$ cat src/rtl/bip_control_unit.sv
`default_nettype none
// ============================================================================
//  Module      : bip_control_unit
//  Description : Multi-cycle control unit for the BIP accumulator datapath.
//                Sequences FETCH / DECODE / EXEC / WB for each 16-bit
//                instruction {opcode, operand}, drives the accumulator mux,
//                ALU operation and data-memory strobes, and exposes a sticky
//                halt flag plus a saturating cycle counter for debug.
//  Revision    : 1.0 - initial release
// ============================================================================
module bip_control_unit #(
    parameter int PC_W  = 11,
    parameter int OPC_W = 5,
    parameter int CNT_W = 16
) (
    input  logic                  clk,
    input  logic                  rst_n,
    input  logic                  Enable,
    input  logic [OPC_W+PC_W-1:0] Instr_in,
    output logic [PC_W-1:0]       Pc_addr,
    output logic [PC_W-1:0]       Operand,
    output logic [1:0]            SelA,
    output logic                  SelB,
    output logic                  Op,
    output logic                  WrAcc,
    output logic                  WrRam,
    output logic                  RdRam,
    output logic                  Halted,
    output logic [CNT_W-1:0]      Cycle_count
);

    localparam int c_INSTR_W = OPC_W + PC_W;

    // FSM encoding
    localparam logic [2:0] c_ST_FETCH  = 3'd0;
    localparam logic [2:0] c_ST_DECODE = 3'd1;
    localparam logic [2:0] c_ST_EXEC   = 3'd2;
    localparam logic [2:0] c_ST_WB     = 3'd3;
    localparam logic [2:0] c_ST_HALT   = 3'd4;

    // Opcodes
    localparam logic [OPC_W-1:0] c_OPC_HLT  = OPC_W'(0);
    localparam logic [OPC_W-1:0] c_OPC_STO  = OPC_W'(1);
    localparam logic [OPC_W-1:0] c_OPC_LD   = OPC_W'(2);
    localparam logic [OPC_W-1:0] c_OPC_LDI  = OPC_W'(3);
    localparam logic [OPC_W-1:0] c_OPC_ADD  = OPC_W'(4);
    localparam logic [OPC_W-1:0] c_OPC_ADDI = OPC_W'(5);
    localparam logic [OPC_W-1:0] c_OPC_SUB  = OPC_W'(6);
    localparam logic [OPC_W-1:0] c_OPC_SUBI = OPC_W'(7);

    // Accumulator input mux selections
    localparam logic [1:0] c_SEL_MEM = 2'b00;
    localparam logic [1:0] c_SEL_IMM = 2'b01;
    localparam logic [1:0] c_SEL_ALU = 2'b10;

    localparam logic [CNT_W-1:0] c_CNT_MAX = {CNT_W{1'b1}};

    typedef struct packed {
        logic [1:0] sel_a;
        logic       sel_b;
        logic       op;
        logic       rd_ram;
        logic       wr_ram;
        logic       wr_acc;
    } ctrl_t;

    // Control word for one opcode; unknown opcodes decode as NOP (all zero)
    function automatic ctrl_t f_decode(input logic [OPC_W-1:0] opc);
        ctrl_t c;
        c = '0;
        case (opc)
            c_OPC_STO: begin
                c.wr_ram = 1'b1;
            end
            c_OPC_LD: begin
                c.sel_a  = c_SEL_MEM;
                c.rd_ram = 1'b1;
                c.wr_acc = 1'b1;
            end
            c_OPC_LDI: begin
                c.sel_a  = c_SEL_IMM;
                c.wr_acc = 1'b1;
            end
            c_OPC_ADD: begin
                c.sel_a  = c_SEL_ALU;
                c.rd_ram = 1'b1;
                c.wr_acc = 1'b1;
            end
            c_OPC_ADDI: begin
                c.sel_a  = c_SEL_ALU;
                c.sel_b  = 1'b1;
                c.wr_acc = 1'b1;
            end
            c_OPC_SUB: begin
                c.sel_a  = c_SEL_ALU;
                c.op     = 1'b1;
                c.rd_ram = 1'b1;
                c.wr_acc = 1'b1;
            end
            c_OPC_SUBI: begin
                c.sel_a  = c_SEL_ALU;
                c.sel_b  = 1'b1;
                c.op     = 1'b1;
                c.wr_acc = 1'b1;
            end
            default: c = '0;
        endcase
        return c;
    endfunction

    logic [2:0]           r_state;
    logic [PC_W-1:0]      r_pc;
    logic [c_INSTR_W-1:0] r_ir;
    logic                 r_halted;
    logic                 r_rd_ram;
    logic                 r_wr_ram;
    logic                 r_wr_acc;
    logic [CNT_W-1:0]     r_cycle_count;

    logic [2:0]           w_state_nxt;
    logic [PC_W-1:0]      w_pc_nxt;
    logic [c_INSTR_W-1:0] w_ir_nxt;
    logic                 w_halted_nxt;
    logic                 w_rd_ram_nxt;
    logic                 w_wr_ram_nxt;
    logic                 w_wr_acc_nxt;
    logic [CNT_W-1:0]     w_cycle_count_nxt;

    logic [OPC_W-1:0]     w_instr_opc;
    logic [OPC_W-1:0]     w_ir_opc;
    logic [OPC_W-1:0]     w_dec_opc;
    ctrl_t                w_dec;
    logic                 w_active;

    assign w_instr_opc = Instr_in[c_INSTR_W-1 -: OPC_W];
    assign w_ir_opc    = r_ir[c_INSTR_W-1 -: OPC_W];

    // While decoding, the fresh word from program memory is the one that
    // matters (it sets up the EXEC strobes); afterwards the latched IR is.
    assign w_dec_opc = (r_state == c_ST_DECODE) ? w_instr_opc : w_ir_opc;
    assign w_dec     = f_decode(w_dec_opc);

    // Datapath controls are only meaningful while an instruction is in
    // EXEC or WB; everywhere else they sit at zero.
    assign w_active = (r_state == c_ST_EXEC) || (r_state == c_ST_WB);

    // Next-state, next-strobe and counter logic
    always_comb begin
        w_state_nxt       = r_state;
        w_pc_nxt          = r_pc;
        w_ir_nxt          = r_ir;
        w_halted_nxt      = r_halted;
        w_rd_ram_nxt      = 1'b0;
        w_wr_ram_nxt      = 1'b0;
        w_wr_acc_nxt      = 1'b0;
        w_cycle_count_nxt = r_cycle_count;

        case (r_state)
            c_ST_FETCH: begin
                if (Enable) begin
                    w_state_nxt = c_ST_DECODE;
                end
            end
            c_ST_DECODE: begin
                w_ir_nxt = Instr_in;
                if (w_instr_opc == c_OPC_HLT) begin
                    w_state_nxt  = c_ST_HALT;
                    w_halted_nxt = 1'b1;
                end else begin
                    w_state_nxt  = c_ST_EXEC;
                    w_rd_ram_nxt = w_dec.rd_ram;
                    w_wr_ram_nxt = w_dec.wr_ram;
                end
            end
            c_ST_EXEC: begin
                w_state_nxt  = c_ST_WB;
                w_wr_acc_nxt = w_dec.wr_acc;
            end
            c_ST_WB: begin
                w_pc_nxt    = r_pc + PC_W'(1);
                w_state_nxt = c_ST_FETCH;
            end
            c_ST_HALT: begin
                w_halted_nxt = 1'b1;
            end
            default: begin
                w_state_nxt = c_ST_FETCH;
            end
        endcase

        // Count every clock outside HALT, stalls included; stick at max.
        if ((r_state != c_ST_HALT) && (r_cycle_count != c_CNT_MAX)) begin
            w_cycle_count_nxt = r_cycle_count + CNT_W'(1);
        end
    end

    // State, PC, IR, strobes and counter registers with synchronous reset
    always_ff @(posedge clk) begin
        if (!rst_n) begin
            r_state       <= c_ST_FETCH;
            r_pc          <= '0;
            r_ir          <= '0;
            r_halted      <= 1'b0;
            r_rd_ram      <= 1'b0;
            r_wr_ram      <= 1'b0;
            r_wr_acc      <= 1'b0;
            r_cycle_count <= '0;
        end else begin
            r_state       <= w_state_nxt;
            r_pc          <= w_pc_nxt;
            r_ir          <= w_ir_nxt;
            r_halted      <= w_halted_nxt;
            r_rd_ram      <= w_rd_ram_nxt;
            r_wr_ram      <= w_wr_ram_nxt;
            r_wr_acc      <= w_wr_acc_nxt;
            r_cycle_count <= w_cycle_count_nxt;
        end
    end

    assign Pc_addr     = r_pc;
    assign Operand     = w_active ? r_ir[PC_W-1:0] : '0;
    assign SelA        = w_active ? w_dec.sel_a : 2'b00;
    assign SelB        = w_active & w_dec.sel_b;
    assign Op          = w_active & w_dec.op;
    assign WrAcc       = r_wr_acc;
    assign WrRam       = r_wr_ram;
    assign RdRam       = r_rd_ram;
    assign Halted      = r_halted;
    assign Cycle_count = r_cycle_count;

endmodule
`default_nettype wire

$ cat config.mk
export PLATFORM = ihp-sg13g2
export DESIGN_NAME = bip_control_unit
export DESIGN_NICKNAME = d
export VERILOG_FILES = /design/src/rtl/bip_control_unit.sv
export SDC_FILE = /design/constraint.sdc
export NUM_CORES = 1
export LEC_CHECK = 0
export BUFFER_PORTS_ARGS = -buffer_cell sg13g2_buf_2
export CAP_MARGIN = 15
export CELL_PAD_IN_SITES_DETAIL_PLACEMENT = 0
export CELL_PAD_IN_SITES_GLOBAL_PLACEMENT = 1
export CORE_UTILIZATION = 46
export CTS_CLUSTER_DIAMETER = 50
export DETAILED_ROUTE_END_ITERATION = 8
export PLACE_DENSITY_LB_ADDON = 0.3
export SLEW_MARGIN = 10
export SYNTH_ARGS = -nofsm -noshare
export SYNTH_HDL_FRONTEND = slang
export SYNTH_SLANG_ARGS = --single-unit
$ cat constraint.sdc
create_clock -name clk -period 2.58 [get_ports clk]
set_input_delay 0.516 -clock clk [delete_from_list [all_inputs] [get_ports clk]]
set_output_delay 0.516 -clock clk [all_outputs]
set_load 0.005 [all_outputs]
**After elaboration in Yosys (flattened, before gate mapping)**

Index checks and enable logic that the tools add are counted.

- Logic and storage cells: 58
- Input bits: 19
- Output and inout port bits: 46
- Register bits after elaboration: 50

- Muxes and demuxes: 14
- Bitwise operators: 5
- $add $sub $neg: 2
- Reduce and logical (&&, ||, !) cells: 14
- Equality and inequality tests: 15

Operators with widths:

| cell | count |
|---|---|
| == test 5 x 3 -> 1 bit (second input constant) | 4 |
| adder 16 x 1 -> 16 bit (second input constant) | 1 |
| != test 16 bit (second input constant) | 1 |
| case mux 3 bit (4 select lines) | 1 |
| adder 11 x 1 -> 11 bit (second input constant) | 1 |
| 2-to-1 mux 11 bit | 1 |
| == test 5 x 2 -> 1 bit (second input constant) | 2 |
| == test 3 x 2 -> 1 bit (second input constant) | 2 |
| 2-to-1 mux 1 bit | 6 |
| 2-to-1 mux 3 bit | 2 |
| AND reduction 2 bit | 3 |
| OR reduction 3 bit | 2 |
| OR reduction 6 bit | 1 |
| == test 5 x 1 -> 1 bit (second input constant) | 1 |
| logical NOT 5 bit | 1 |
| 2-to-1 mux 5 bit | 1 |
| case mux 2 bit (2 select lines) | 1 |
| OR reduction 2 bit | 2 |
| OR reduction 4 bit | 1 |
| == test 3 x 1 -> 1 bit (second input constant) | 1 |
| == test 3 bit (second input constant) | 1 |
| logical NOT 3 bit | 1 |
| != test 3 bit (second input constant) | 1 |
| inverter 1 bit | 3 |
| 8 further kinds | 9 |

**Depth between registers and ports, before layout**

Gate-level depths: netlist (run 1).

- Depth in word-level cells: 6
- Gate-level depth with buffers: 6
- Depth with buffers taken out: 4

**Least setup slack after synthesis (run 1)**

OpenSTA, ideal clock, no wires.

- Kind: register to output
- From: register r_state[1]
- To: output port SelB
- Slack: 1.227 ns
- Arrival time: 0.837 ns
- Path buffers: 1
- Stages on the path, launching flop included: 6
- Data required time: 2.064 ns
- Cell sequence: dfrbpq_1 > nand2b_1 > nor2_1 > buf_4 > mux2_1 > and2_1

- Longest elaborated chain between the ends: 6
- Elaborated cells between the ends (all ways): 10
- Those cells by class: eq/ne: 5; mux: 2; bitwise: 1; reduce/logical: 2

Ends and longest elaborated chain:

| element | RTL line | text |
|---|---|---|
| start, declared | 111 | `logic [2:0] r_state;` |
| start signal, assigned | 200 | `r_state <= c_ST_FETCH;` |
| start signal, assigned | 209 | `r_state <= w_state_nxt;` |
| == test 3 x 1 -> 1 bit | 140 | `assign w_dec_opc = (r_state == c_ST_DECODE) ? w_instr_opc : w_ir_opc;` |
| 2-to-1 mux 5 bit | 140 |  |
| == test 5 x 3 -> 1 bit | 71 | `case (opc)` |
| OR reduction 2 bit (no line) | n/a |  |
| 2-to-1 mux 1 bit | 71 |  |
| bitwise AND 1 bit (*) | 223 | `assign SelB = w_active & w_dec.sel_b;` |
| end, declared | 23 | `output logic SelB,` |

Mark *: on every way between the ends. The rest lies on a longest branch, timed or not.

**Worst setup path after layout (run 1)**

Same ends and word-level chain as after synthesis.

==> flow_metrics.env, run 1 <==
export IMPL_finClkSkew_ns=0.00526
export IMPL_cts_buffers=9
export IMPL_netlist_area_mm2=0.00468
export IMPL_max_cap_viol_count=0
export IMPL_place_congestion=0.472
export IMPL_path_buf_inv=2
export IMPL_drc_errors=0
export IMPL_design_area_mm2=0.00580
export IMPL_diodes=0
export IMPL_slowest_stage="nor2_1"
export IMPL_synthTopCellsByArea="dfrbpq_1 52%, a21oi_1 5.8%, and2_1 4.7%, nand2_1 3.9%, o21ai_1 3.7%"
export IMPL_crit_chain="nand2b_1, nor2_1, buf_1, mux2_1, and2_1, buf_2"
export IMPL_dpl_hpwl_um=6940
export IMPL_ctsResizeCount=0
export IMPL_finalHoldViolations=0
export IMPL_metal2_usage_pct=17.0
export IMPL_drv_fanout=0
export IMPL_path_delay_family="simple AND/OR/NAND/NOR gates"
export IMPL_core_rowCount=26
export IMPL_wl_metal4_um=65
export IMPL_critPathLaunchType="flip-flop"
export IMPL_num_vias=2247
export IMPL_grt_pass1_vias=2343
export IMPL_overflow=0
export IMPL_ys_ff_latch=50
export IMPL_ir_drop_mv=2.45
export IMPL_start_util_pct=47.4
export IMPL_cts_root_buf="buf_4"
export IMPL_wl_metal3_um=3720
export IMPL_ys_warn_count=1
export IMPL_fin_crit_ns=1.90
export IMPL_cp_end_kind="output port"
export IMPL_vias_per_cell=5.40
export IMPL_utilization_pct=58.8
export IMPL_die_w_um=136
export IMPL_htree_levels=3
export IMPL_grt_use_metal4_pct=0
export IMPL_layout_commonest_cell="buf_2"
export IMPL_leakagePower_nw=275
export IMPL_final_cell_mix="64 x buf_2, 50 x dfrbpq_1, 50 x tiehi"
export IMPL_power_density_mw_per_mm2=254
export IMPL_synth_ff_type="dfrbpq_1"
export IMPL_relSlewSlack_pct=88.5
export IMPL_dieArea_mm2=0.0185
export IMPL_ys_types=31
export IMPL_grt_pass1_wl_um=13800
export IMPL_cts_setup_buffers=0
export IMPL_tightest_slew_ns=0.288
export IMPL_core_mm2=0.00986
export IMPL_finalCritPeriodShare_pct=73.6
export IMPL_cts_buffer_depth=2
export IMPL_postSynthAreaPerCell_um2=16.5
export IMPL_cts_sinks=50
export IMPL_synth_top_area_share_pct=52.4
export IMPL_drt_antenna_violating_nets=0
export IMPL_first_pass_iters=4
export IMPL_port_buffers=64
export IMPL_tritoncts="done"
export IMPL_top_usage_layer="Metal2"
export IMPL_drtIter0Drc=110
export IMPL_syn_to_final_growth_pct=23.9
export IMPL_critPathMaxStageDelay_ns=0.24
export IMPL_syn_inst=284
export IMPL_clk_latency_ns=0.23
export IMPL_path_max_fanout=7
export IMPL_grt_antenna_before_repair=0
export IMPL_setup_viol=0
export IMPL_cp_required_ns=2.06
export IMPL_holdBufCountCts=0
export IMPL_routed_wl_um=8670
export IMPL_wl_metal2_um=4880
export IMPL_taps=0
export IMPL_grt_use_metal3_pct=10.2
export IMPL_placed_cell_area_mm2=0.00563
export IMPL_slew_viol_final=0
export IMPL_tns_ns=0
export IMPL_arrival_ns=1.38
export IMPL_yosysSeqAreaShare_pct=52.4
export IMPL_status="complete, no violations"
export IMPL_rsz0062_at_grt="false"
export IMPL_path_class="reg2out"
export IMPL_die_h_um=136
export IMPL_fmax_ghz=0.526
export IMPL_drive_gt1_share_pct=19.2
export IMPL_yosysTopAreaCell="dfrbpq_1"
export IMPL_grt_max_degree=9
export IMPL_fin_nets=431
export IMPL_wl_per_cell_um=20.8
export IMPL_hold_class="reg2reg"
export IMPL_path_clk_slew_ns=0.05
export IMPL_grt_usage_pct=6.61
export IMPL_num_io_pins=65
==> cell type report <==
| type | instances | area (um2) |
|---|---|---|
| clock inverter | 6 | 32.7 |
| tie | 50 | 363 |
| clock buffer | 9 | 131 |
| fill | 557 | 4060 |
| multi-input combinational | 204 | 2030 |
| sequential | 50 | 2450 |
| timing repair buffer | 82 | 711 |
| inverter | 15 | 81.6 |
==> worst paths after layout <==
check | slack (ns) | end | from | cells after the start
setup / recovery | 0.68 | SelB | r_state[1] | 6
hold / removal | 0.30 | Halted | Halted | 2
setup reg to reg | 1.22 | Pc_addr[10] | r_state[2] | 6
hold reg to reg | 0.30 | Halted | Halted | 2
==> report_power, final <==
group | internal (mW) | switching (mW)
clock network | 0.136 | 0.170
registers | 1.07 | 0.0103
logic | 0.0317 | 0.0514
total | 1.24 | 0.232
==> sequential cells by signal, indices dropped and copies added (netlist names) <==
register	cells
r_state	3
RdRam	1
Cycle_count	16
Pc_addr	11
Halted	1
r_ir	16
WrRam	1
WrAcc	1
==> logic make-up after synthesis <==
| group | count (synthesis) | share of synthesized area (%) |
|---|---|---|
| compound gates | 54 | 11.0 |
| xor+xnor | 8 | 2.48 |
| buf+inv | 29 | 4.11 |
| flops | 50 | 52.4 |
| mux | 7 | 2.72 |
| other cells | 1 | 0.155 |
| simple gates | 135 | 27.2 |
==> Yosys cell counts (8+ instances only) <==
master and number:
and2_1 24, buf_1 12, nor2_1 22, nor3_1 14, xnor2_1 8, nand2_1 25, dfrbpq_1 50, nand3_1 11
a21oi_1 30, inv_1 15, o21ai_1 19
==> stage by stage <==
| step | total power, mW | instances | setup slack (ns) | hold slack, ns |
|---|---|---|---|---|
| final | 1.47 | 416 | 0.681 | 0.304 |
| after floorplan | 1.15 | 333 | 1.23 | 0.278 |
| after global placement | 1.18 | 401 | 0.962 | 0.292 |
| after CTS | 1.48 | 416 | 0.659 | 0.307 |
| after global routing | 1.53 | 416 | 0.508 | 0.323 |
| after detailed placement | 1.18 | 401 | 0.936 | 0.291 |
==> worst register-to-register path: stages, from the launching register on <==
cell      delay (ns)
dfrbpq_1        0.20
buf_1           0.15
nand3b_1        0.23
buf_1           0.19
nor4_2          0.22
nand4_1         0.16
a21oi_1         0.09
==> per-layer routing <==
metal | up-vias | share of wire, %
Metal1 | 1232 | -
Metal2 | 997 | 56
Metal3 | 18 | 43
Metal4 | 0 | 0.75
Metal5 | - | 0
(Power assumes the default switching activity.)
==> inputs of run 2 (changes only) <==
--- a/config.mk
+++ b/config.mk
@@ -9,7 +9,7 @@
 export CAP_MARGIN = 15
 export CELL_PAD_IN_SITES_DETAIL_PLACEMENT = 0
 export CELL_PAD_IN_SITES_GLOBAL_PLACEMENT = 1
-export CORE_UTILIZATION = 46
+export CORE_UTILIZATION = 43
 export CTS_CLUSTER_DIAMETER = 50
 export DETAILED_ROUTE_END_ITERATION = 8
 export PLACE_DENSITY_LB_ADDON = 0.3
==> constraint.sdc (replaced) <==
create_clock -name clk -period 2 [get_ports clk]
set_input_delay 0.4 -clock clk [delete_from_list [all_inputs] [get_ports clk]]
set_output_delay 0.4 -clock clk [all_outputs]
set_load 0.005 [all_outputs]
==> run 2 against run 1 <==
  * Sequential cell count unchanged
  * Power up 29%
  * Via count up 1.4%
  * Worst setup slack worse by 0.33 ns
  * Critical endpoint is now Op
  * Largest power group unchanged
==> flow_metrics.env, run 2 (synthesized netlist as in run 1, its figures left out) <==
export IMPL_status="complete, no violations"
export IMPL_cts_root_buf="buf_4"
export IMPL_setup_viol=0
export IMPL_vias_per_cell=5.48
export IMPL_finalHoldViolations=0
export IMPL_path_class="reg2out"
export IMPL_p_int_mw=1.60
export IMPL_clk_latency_ns=0.23
export IMPL_utilization_pct=54.8
export IMPL_max_cap_viol_count=0
export IMPL_slowest_stage="nor2_1"
export IMPL_wl_metal4_um=188
export IMPL_port_buffers=64
export IMPL_fin_nets=431
export IMPL_critPathMaxStageDelay_ns=0.27
export IMPL_grt_pass1_wl_um=14600
export IMPL_diodes=0
export IMPL_layout_commonest_cell="buf_2"
export IMPL_p_comb_share_pct=5.7
export IMPL_wl_metal2_um=4980
export IMPL_routed_wl_um=9000
export IMPL_slew_viol_final=0
export IMPL_tightest_slew_ns=0.330
export IMPL_grt_max_degree=9
export IMPL_power_density_mw_per_mm2=328
export IMPL_rsz0062_at_grt="false"
export IMPL_dpl_hpwl_um=7130
export IMPL_cp_required_ns=1.60
export IMPL_grt_usage_pct=6.61
export IMPL_drtIter0Drc=122
export IMPL_fmax_ghz=0.607
export IMPL_finalCritPeriodShare_pct=82.4
export IMPL_final_cell_mix="64 x buf_2, 50 x dfrbpq_1, 50 x tiehi"
export IMPL_p_clk_share_pct=21.0
export IMPL_hold_ws_ns=0.313
export IMPL_power_mw=1.90
export IMPL_cts_buffer_depth=2
export IMPL_grt_antenna_before_repair=0
export IMPL_tns_ns=0
export IMPL_num_vias=2278
export IMPL_path_clk_slew_ns=0.05
export IMPL_critPathLaunchType="flip-flop"
export IMPL_path_max_fanout=8
export IMPL_first_pass_iters=4
export IMPL_fin_crit_ns=1.65
export IMPL_taps=0
export IMPL_power_switching_mw=0.305
export IMPL_wl_metal3_um=3830
export IMPL_wl_per_cell_um=21.6
export IMPL_drv_fanout=0
export IMPL_finClkSkew_ns=0.00695
export IMPL_grt_pass1_vias=2349
export IMPL_cp_end_kind="output port"
export IMPL_ir_drop_mv=3.54
export IMPL_cts_buffers=9
export IMPL_holdBufCountCts=0
export IMPL_switching_share_pct=16.0
export IMPL_cts_setup_buffers=0
export IMPL_die_h_um=139
export IMPL_leakagePower_nw=318
export IMPL_drive_gt1_share_pct=19.2
export IMPL_hold_class="reg2reg"
export IMPL_arrival_ns=1.25
export IMPL_dieArea_mm2=0.0194
export IMPL_core_mm2=0.0106
export IMPL_htree_levels=3
export IMPL_cts_sinks=50
export IMPL_num_io_pins=65
export IMPL_overflow=0
export IMPL_start_util_pct=44.2
export IMPL_relSlewSlack_pct=86.8
export IMPL_ctsResizeCount=0
export IMPL_die_w_um=139
export IMPL_syn_to_final_growth_pct=23.9
export IMPL_drt_antenna_violating_nets=0
export IMPL_seqPwrFrac_pct=73.4
export IMPL_crit_chain="buf_1, nor2_1, mux2_1, and2_1, buf_2"
export IMPL_drc_errors=0
export IMPL_tritoncts="done"
export IMPL_top_layer_used="Metal4"
export IMPL_core_rowCount=27
export IMPL_place_congestion=0.483
## run 2: cell counts in the layout (fill, tap and decap cells not counted)
No cell type changed its count.
## run 2: metrics by stage
step | worst slack, ns | instances | area [um2]
2_1_floorplan | 0.763 | 333 | 5030
3_3_place_gp | 0.636 | 401 | 5630
3_5_place_dp | 0.598 | 401 | 5630
4_1_cts | 0.327 | 416 | 5800
5_1_grt | 0.216 | 416 | 5800
6_report | 0.353 | 416 | 5800
## run 2: final timing paths
kind | end | cells after the start | from | slack (ns)
max | Op | 5 | r_state[2] | 0.35
min | r_ir[5] | 2 | r_ir[5] | 0.31
max reg2reg | Pc_addr[10] | 5 | r_state[1] | 0.73
min reg2reg | r_ir[5] | 2 | r_ir[5] | 0.31
## run 2: worst max-delay path: cells and delay by family (launching register included)
family | cells | cell delay, ns
multiplexers | 1 | 0.24
AND/OR/NAND/NOR | 2 | 0.35
buffers and inverters | 2 | 0.22
flip-flops | 1 | 0.20
## run 2: cell type report
class | instances | area [um2]
Multi-Input combinational cell | 204 | 2030
Timing Repair Buffer | 82 | 711
Clock inverter | 6 | 32.7
Inverter | 15 | 81.6
Tie cell | 50 | 363
Sequential cell | 50 | 2450
Clock buffer | 9 | 131
Fill cell | 623 | 4780
## run 2: power groups by stage
stage | Clock (mW) | Sequential (mW) | Combinational, mW
after floorplan | 0 | 1.41 | 0.0691
after global placement | 0 | 1.41 | 0.106
after detailed placement | 0 | 1.41 | 0.107
after CTS | 0.416 | 1.39 | 0.108
after global routing | 0.459 | 1.39 | 0.123
final | 0.399 | 1.40 | 0.108
## run 2: per-layer routing
metal / GRT usage [%] / vias up
Metal4: 0 / 0
Metal1: - / 1235
Metal2: 17.8 / 1010
Metal3: 9.67 / 33
Metal5: 0 / -
==> inputs of run 3 (changes only) <==
--- a/config.mk
+++ b/config.mk
@@ -5,11 +5,12 @@
 export SDC_FILE = /design/constraint.sdc
 export NUM_CORES = 1
 export LEC_CHECK = 0
+export ABC_AREA = 1
 export BUFFER_PORTS_ARGS = -buffer_cell sg13g2_buf_2
 export CAP_MARGIN = 15
 export CELL_PAD_IN_SITES_DETAIL_PLACEMENT = 0
 export CELL_PAD_IN_SITES_GLOBAL_PLACEMENT = 1
-export CORE_UTILIZATION = 43
+export CORE_UTILIZATION = 42
 export CTS_CLUSTER_DIAMETER = 50
 export DETAILED_ROUTE_END_ITERATION = 8
 export PLACE_DENSITY_LB_ADDON = 0.3
==> constraint.sdc (replaced) <==
create_clock -name clk -period 1.6 [get_ports clk]
set_input_delay 0.32 -clock clk [delete_from_list [all_inputs] [get_ports clk]]
set_output_delay 0.32 -clock clk [all_outputs]
set_load 0.005 [all_outputs]
==> run 3 against run 2 <==
  * Combinational power up 110%
  * Final cell count up 9.1%
  * Count of clock-buffer cells in the layout unchanged
  * Via count down 2.8%
  * Utilization up 2.0 points
  * Synthesized cell count up 3.5%
  * Clock skew up 0.0011 ns
  * First-iteration DRC count down 25%
  * Worst setup slack worse by 0.34 ns
  * Sequential power up 27%
  * Clock power up 25%
  * Critical path type is now reg2reg
  * Highest routed layer unchanged
==> flow_metrics.env, run 3 <==
export IMPL_status="complete, no violations"
export IMPL_htree_levels=3
export IMPL_vias_per_cell=4.88
export IMPL_routed_wl_um=8080
export IMPL_ys_warn_count=1
export IMPL_r2r_cells=12
export IMPL_dpl_cell_count=429
export IMPL_path_clk_slew_ns=0.05
export IMPL_grt_pass1_vias=2283
export IMPL_grt_pass1_wl_um=12900
export IMPL_crit_path_end="Cycle_count[3]"
export IMPL_utilization_pct=56.8
export IMPL_postSynthAreaPerCell_um2=15.6
export IMPL_critPathLaunchType="flip-flop"
export IMPL_path_max_fanout=5
export IMPL_finalHoldViolations=0
export IMPL_cp_required_ns=1.72
export IMPL_rsz0062_at_grt="true"
export IMPL_synthTopCellsByCount="50 x dfrbpq_1, 42 x nor2_1, 36 x inv_1"
export IMPL_cts_sinks=50
export IMPL_cts_buffers=9
export IMPL_drive_gt1_share_pct=30.4
export IMPL_dieArea_mm2=0.0194
export IMPL_diodes=0
export IMPL_arrival_ns=1.71
export IMPL_layout_commonest_cell="buf_2"
export IMPL_r2r_end="Cycle_count[3]"
export IMPL_crit_chain="nand2_2, nor3_2, nand4_1, nor3_2, nand4_1, nor3_2, nand3_1, buf_2, buf_8, nand3_1, nand2_1, nor2_2"
export IMPL_core_rowCount=27
export IMPL_tns_ns=0
export IMPL_dpl_hpwl_um=6250
export IMPL_path_delay_family="simple AND/OR/NAND/NOR gates"
export IMPL_dp_slack_ns=-0.0498
export IMPL_wl_per_cell_um=17.8
export IMPL_yosysSeqAreaShare_pct=53.5
export IMPL_critPathMaxStageDelay_ns=0.20
export IMPL_die_h_um=139
export IMPL_setup_viol=0
export IMPL_tightest_slew_ns=0.216
export IMPL_instances_no_fill=454
export IMPL_power_mw=2.50
export IMPL_start_util_pct=43.1
export IMPL_worstSetupStartpoint="Cycle_count[0]"
export IMPL_drt_antenna_violating_nets=0
export IMPL_max_cap_viol_count=0
export IMPL_cp_common_cell="nor3_2"
export IMPL_ys_types=27
export IMPL_synth_most_common_cell="dfrbpq_1"
export IMPL_syn_to_final_growth_pct=31.9
export IMPL_slew_viol_final=0
export IMPL_ys_ff_latch=50
export IMPL_holdBufCountCts=0
export IMPL_r2r_setup_slack_ns=0.01
export IMPL_fin_crit_ns=1.59
export IMPL_first_pass_iters=4
export IMPL_setup_ws_ns=0.0105
export IMPL_grt_max_degree=9
export IMPL_cp_end_kind="flip-flop"
export IMPL_leakagePower_nw=306
export IMPL_hold_ws_ns=0.271
export IMPL_clk_latency_ns=0.23
export IMPL_finClkSkew_ns=0.00805
export IMPL_fillers=641
export IMPL_placed_cell_area_mm2=0.00566
export IMPL_num_vias=2214
export IMPL_synth_top_area_share_pct=53.5
export IMPL_design_area_mm2=0.00604
export IMPL_yosysTopAreaCell="dfrbpq_1"
export IMPL_hold_class="reg2reg"
export IMPL_ir_drop_mv=4.26
export IMPL_power_density_mw_per_mm2=415
export IMPL_regToRegStartpoint="Cycle_count[0]"
export IMPL_path_buf_inv=2
export IMPL_overflow=0
export IMPL_cts_buffer_depth=2
export IMPL_drtIter0Drc=92
export IMPL_drv_fanout=0
export IMPL_core_mm2=0.0106
export IMPL_final_cell_mix="69 x buf_2, 50 x tiehi, 45 x dfrbpq_1"
export IMPL_drc_errors=0
export IMPL_cts_root_buf="buf_4"
export IMPL_relSlewSlack_pct=91.4
export IMPL_grt_usage_pct=5.78
export IMPL_cp_depth=12
export IMPL_taps=0
export IMPL_syn_inst=294
export IMPL_fmax_ghz=0.629
export IMPL_num_io_pins=65
export IMPL_path_class="reg2reg"
export IMPL_synth_ff_type="dfrbpq_1"
export IMPL_tritoncts="done"
export IMPL_grt_antenna_before_repair=0
export IMPL_port_buffers=64
export IMPL_place_congestion=0.472
export IMPL_die_w_um=139
export IMPL_slowest_stage="dfrbpq_2"
export IMPL_netlist_area_mm2=0.00458
export IMPL_finalCritPeriodShare_pct=99.3
export IMPL_synthTopCellsByArea="dfrbpq_1 53%, nor2_1 6.7%, inv_1 4.3%, a21oi_1 4.2%, nor2_2 3.8%"
export IMPL_fin_nets=469
run 3: what timing repair did:
item | CTS | global route
pin swaps | 2 | 10
gates resized for setup | 6 | 28
endpoints found under the setup margin | 5 | 21
setup buffers | 2 | 8
run 3: logic make-up (layout without fill, tap and decap cells):
logic type | count (synthesis) | count (layout) | synth area share (%)
compound gates | 42 | 42 | 8.64
xor+xnor | 11 | 11 | 3.49
buf+inv | 50 | 161 | 7.33
flops | 50 | 50 | 53.5
other cells | 1 | 50 | 0.158
simple gates | 140 | 140 | 26.9
run 3: power by group:
| part | switching, mW | internal [mW] | total [mW] |
|---|---|---|---|
| clock network | 0.279 | 0.219 | 0.498 |
| logic | 0.137 | 0.0874 | 0.224 |
| registers | 0.0135 | 1.77 | 1.78 |
run 3: per-layer routing:
metal | track usage, % | vias up | share of wire (%) | routed length, um
Metal5 | 0 | - | 0 | 0
Metal4 | 0 | 0 | 1.7 | 136
Metal2 | 14.0 | 937 | 54 | 4390
Metal3 | 9.63 | 29 | 44 | 3550
Metal1 | - | 1248 | - | -
run 3: how the worst min path moves through the flow:
stage | from | end | slack [ns] | depth (start not counted)
CTS | r_state[0] | r_state[0] | 0.27 | 1
finish | r_state[0] | r_state[0] | 0.27 | 1
global route | Instr_in[0] | r_ir[0] | 0.27 | 3
floorplan | r_state[0] | r_state[0] | 0.24 | 1
detailed placement | r_state[0] | r_state[0] | 0.25 | 1
global placement | r_state[0] | r_state[0] | 0.25 | 1
run 3: cell type report:
class,instances,area (um2),share of cell area (%)
Clock buffer,9,131,2.16
Clock inverter,6,32.7,0.541
Inverter,39,232,3.85
Multi-Input combinational cell,193,1880,31.1
Sequential cell,50,2460,40.7
Tie cell,50,363,6.01
Timing Repair Buffer,107,942,15.6
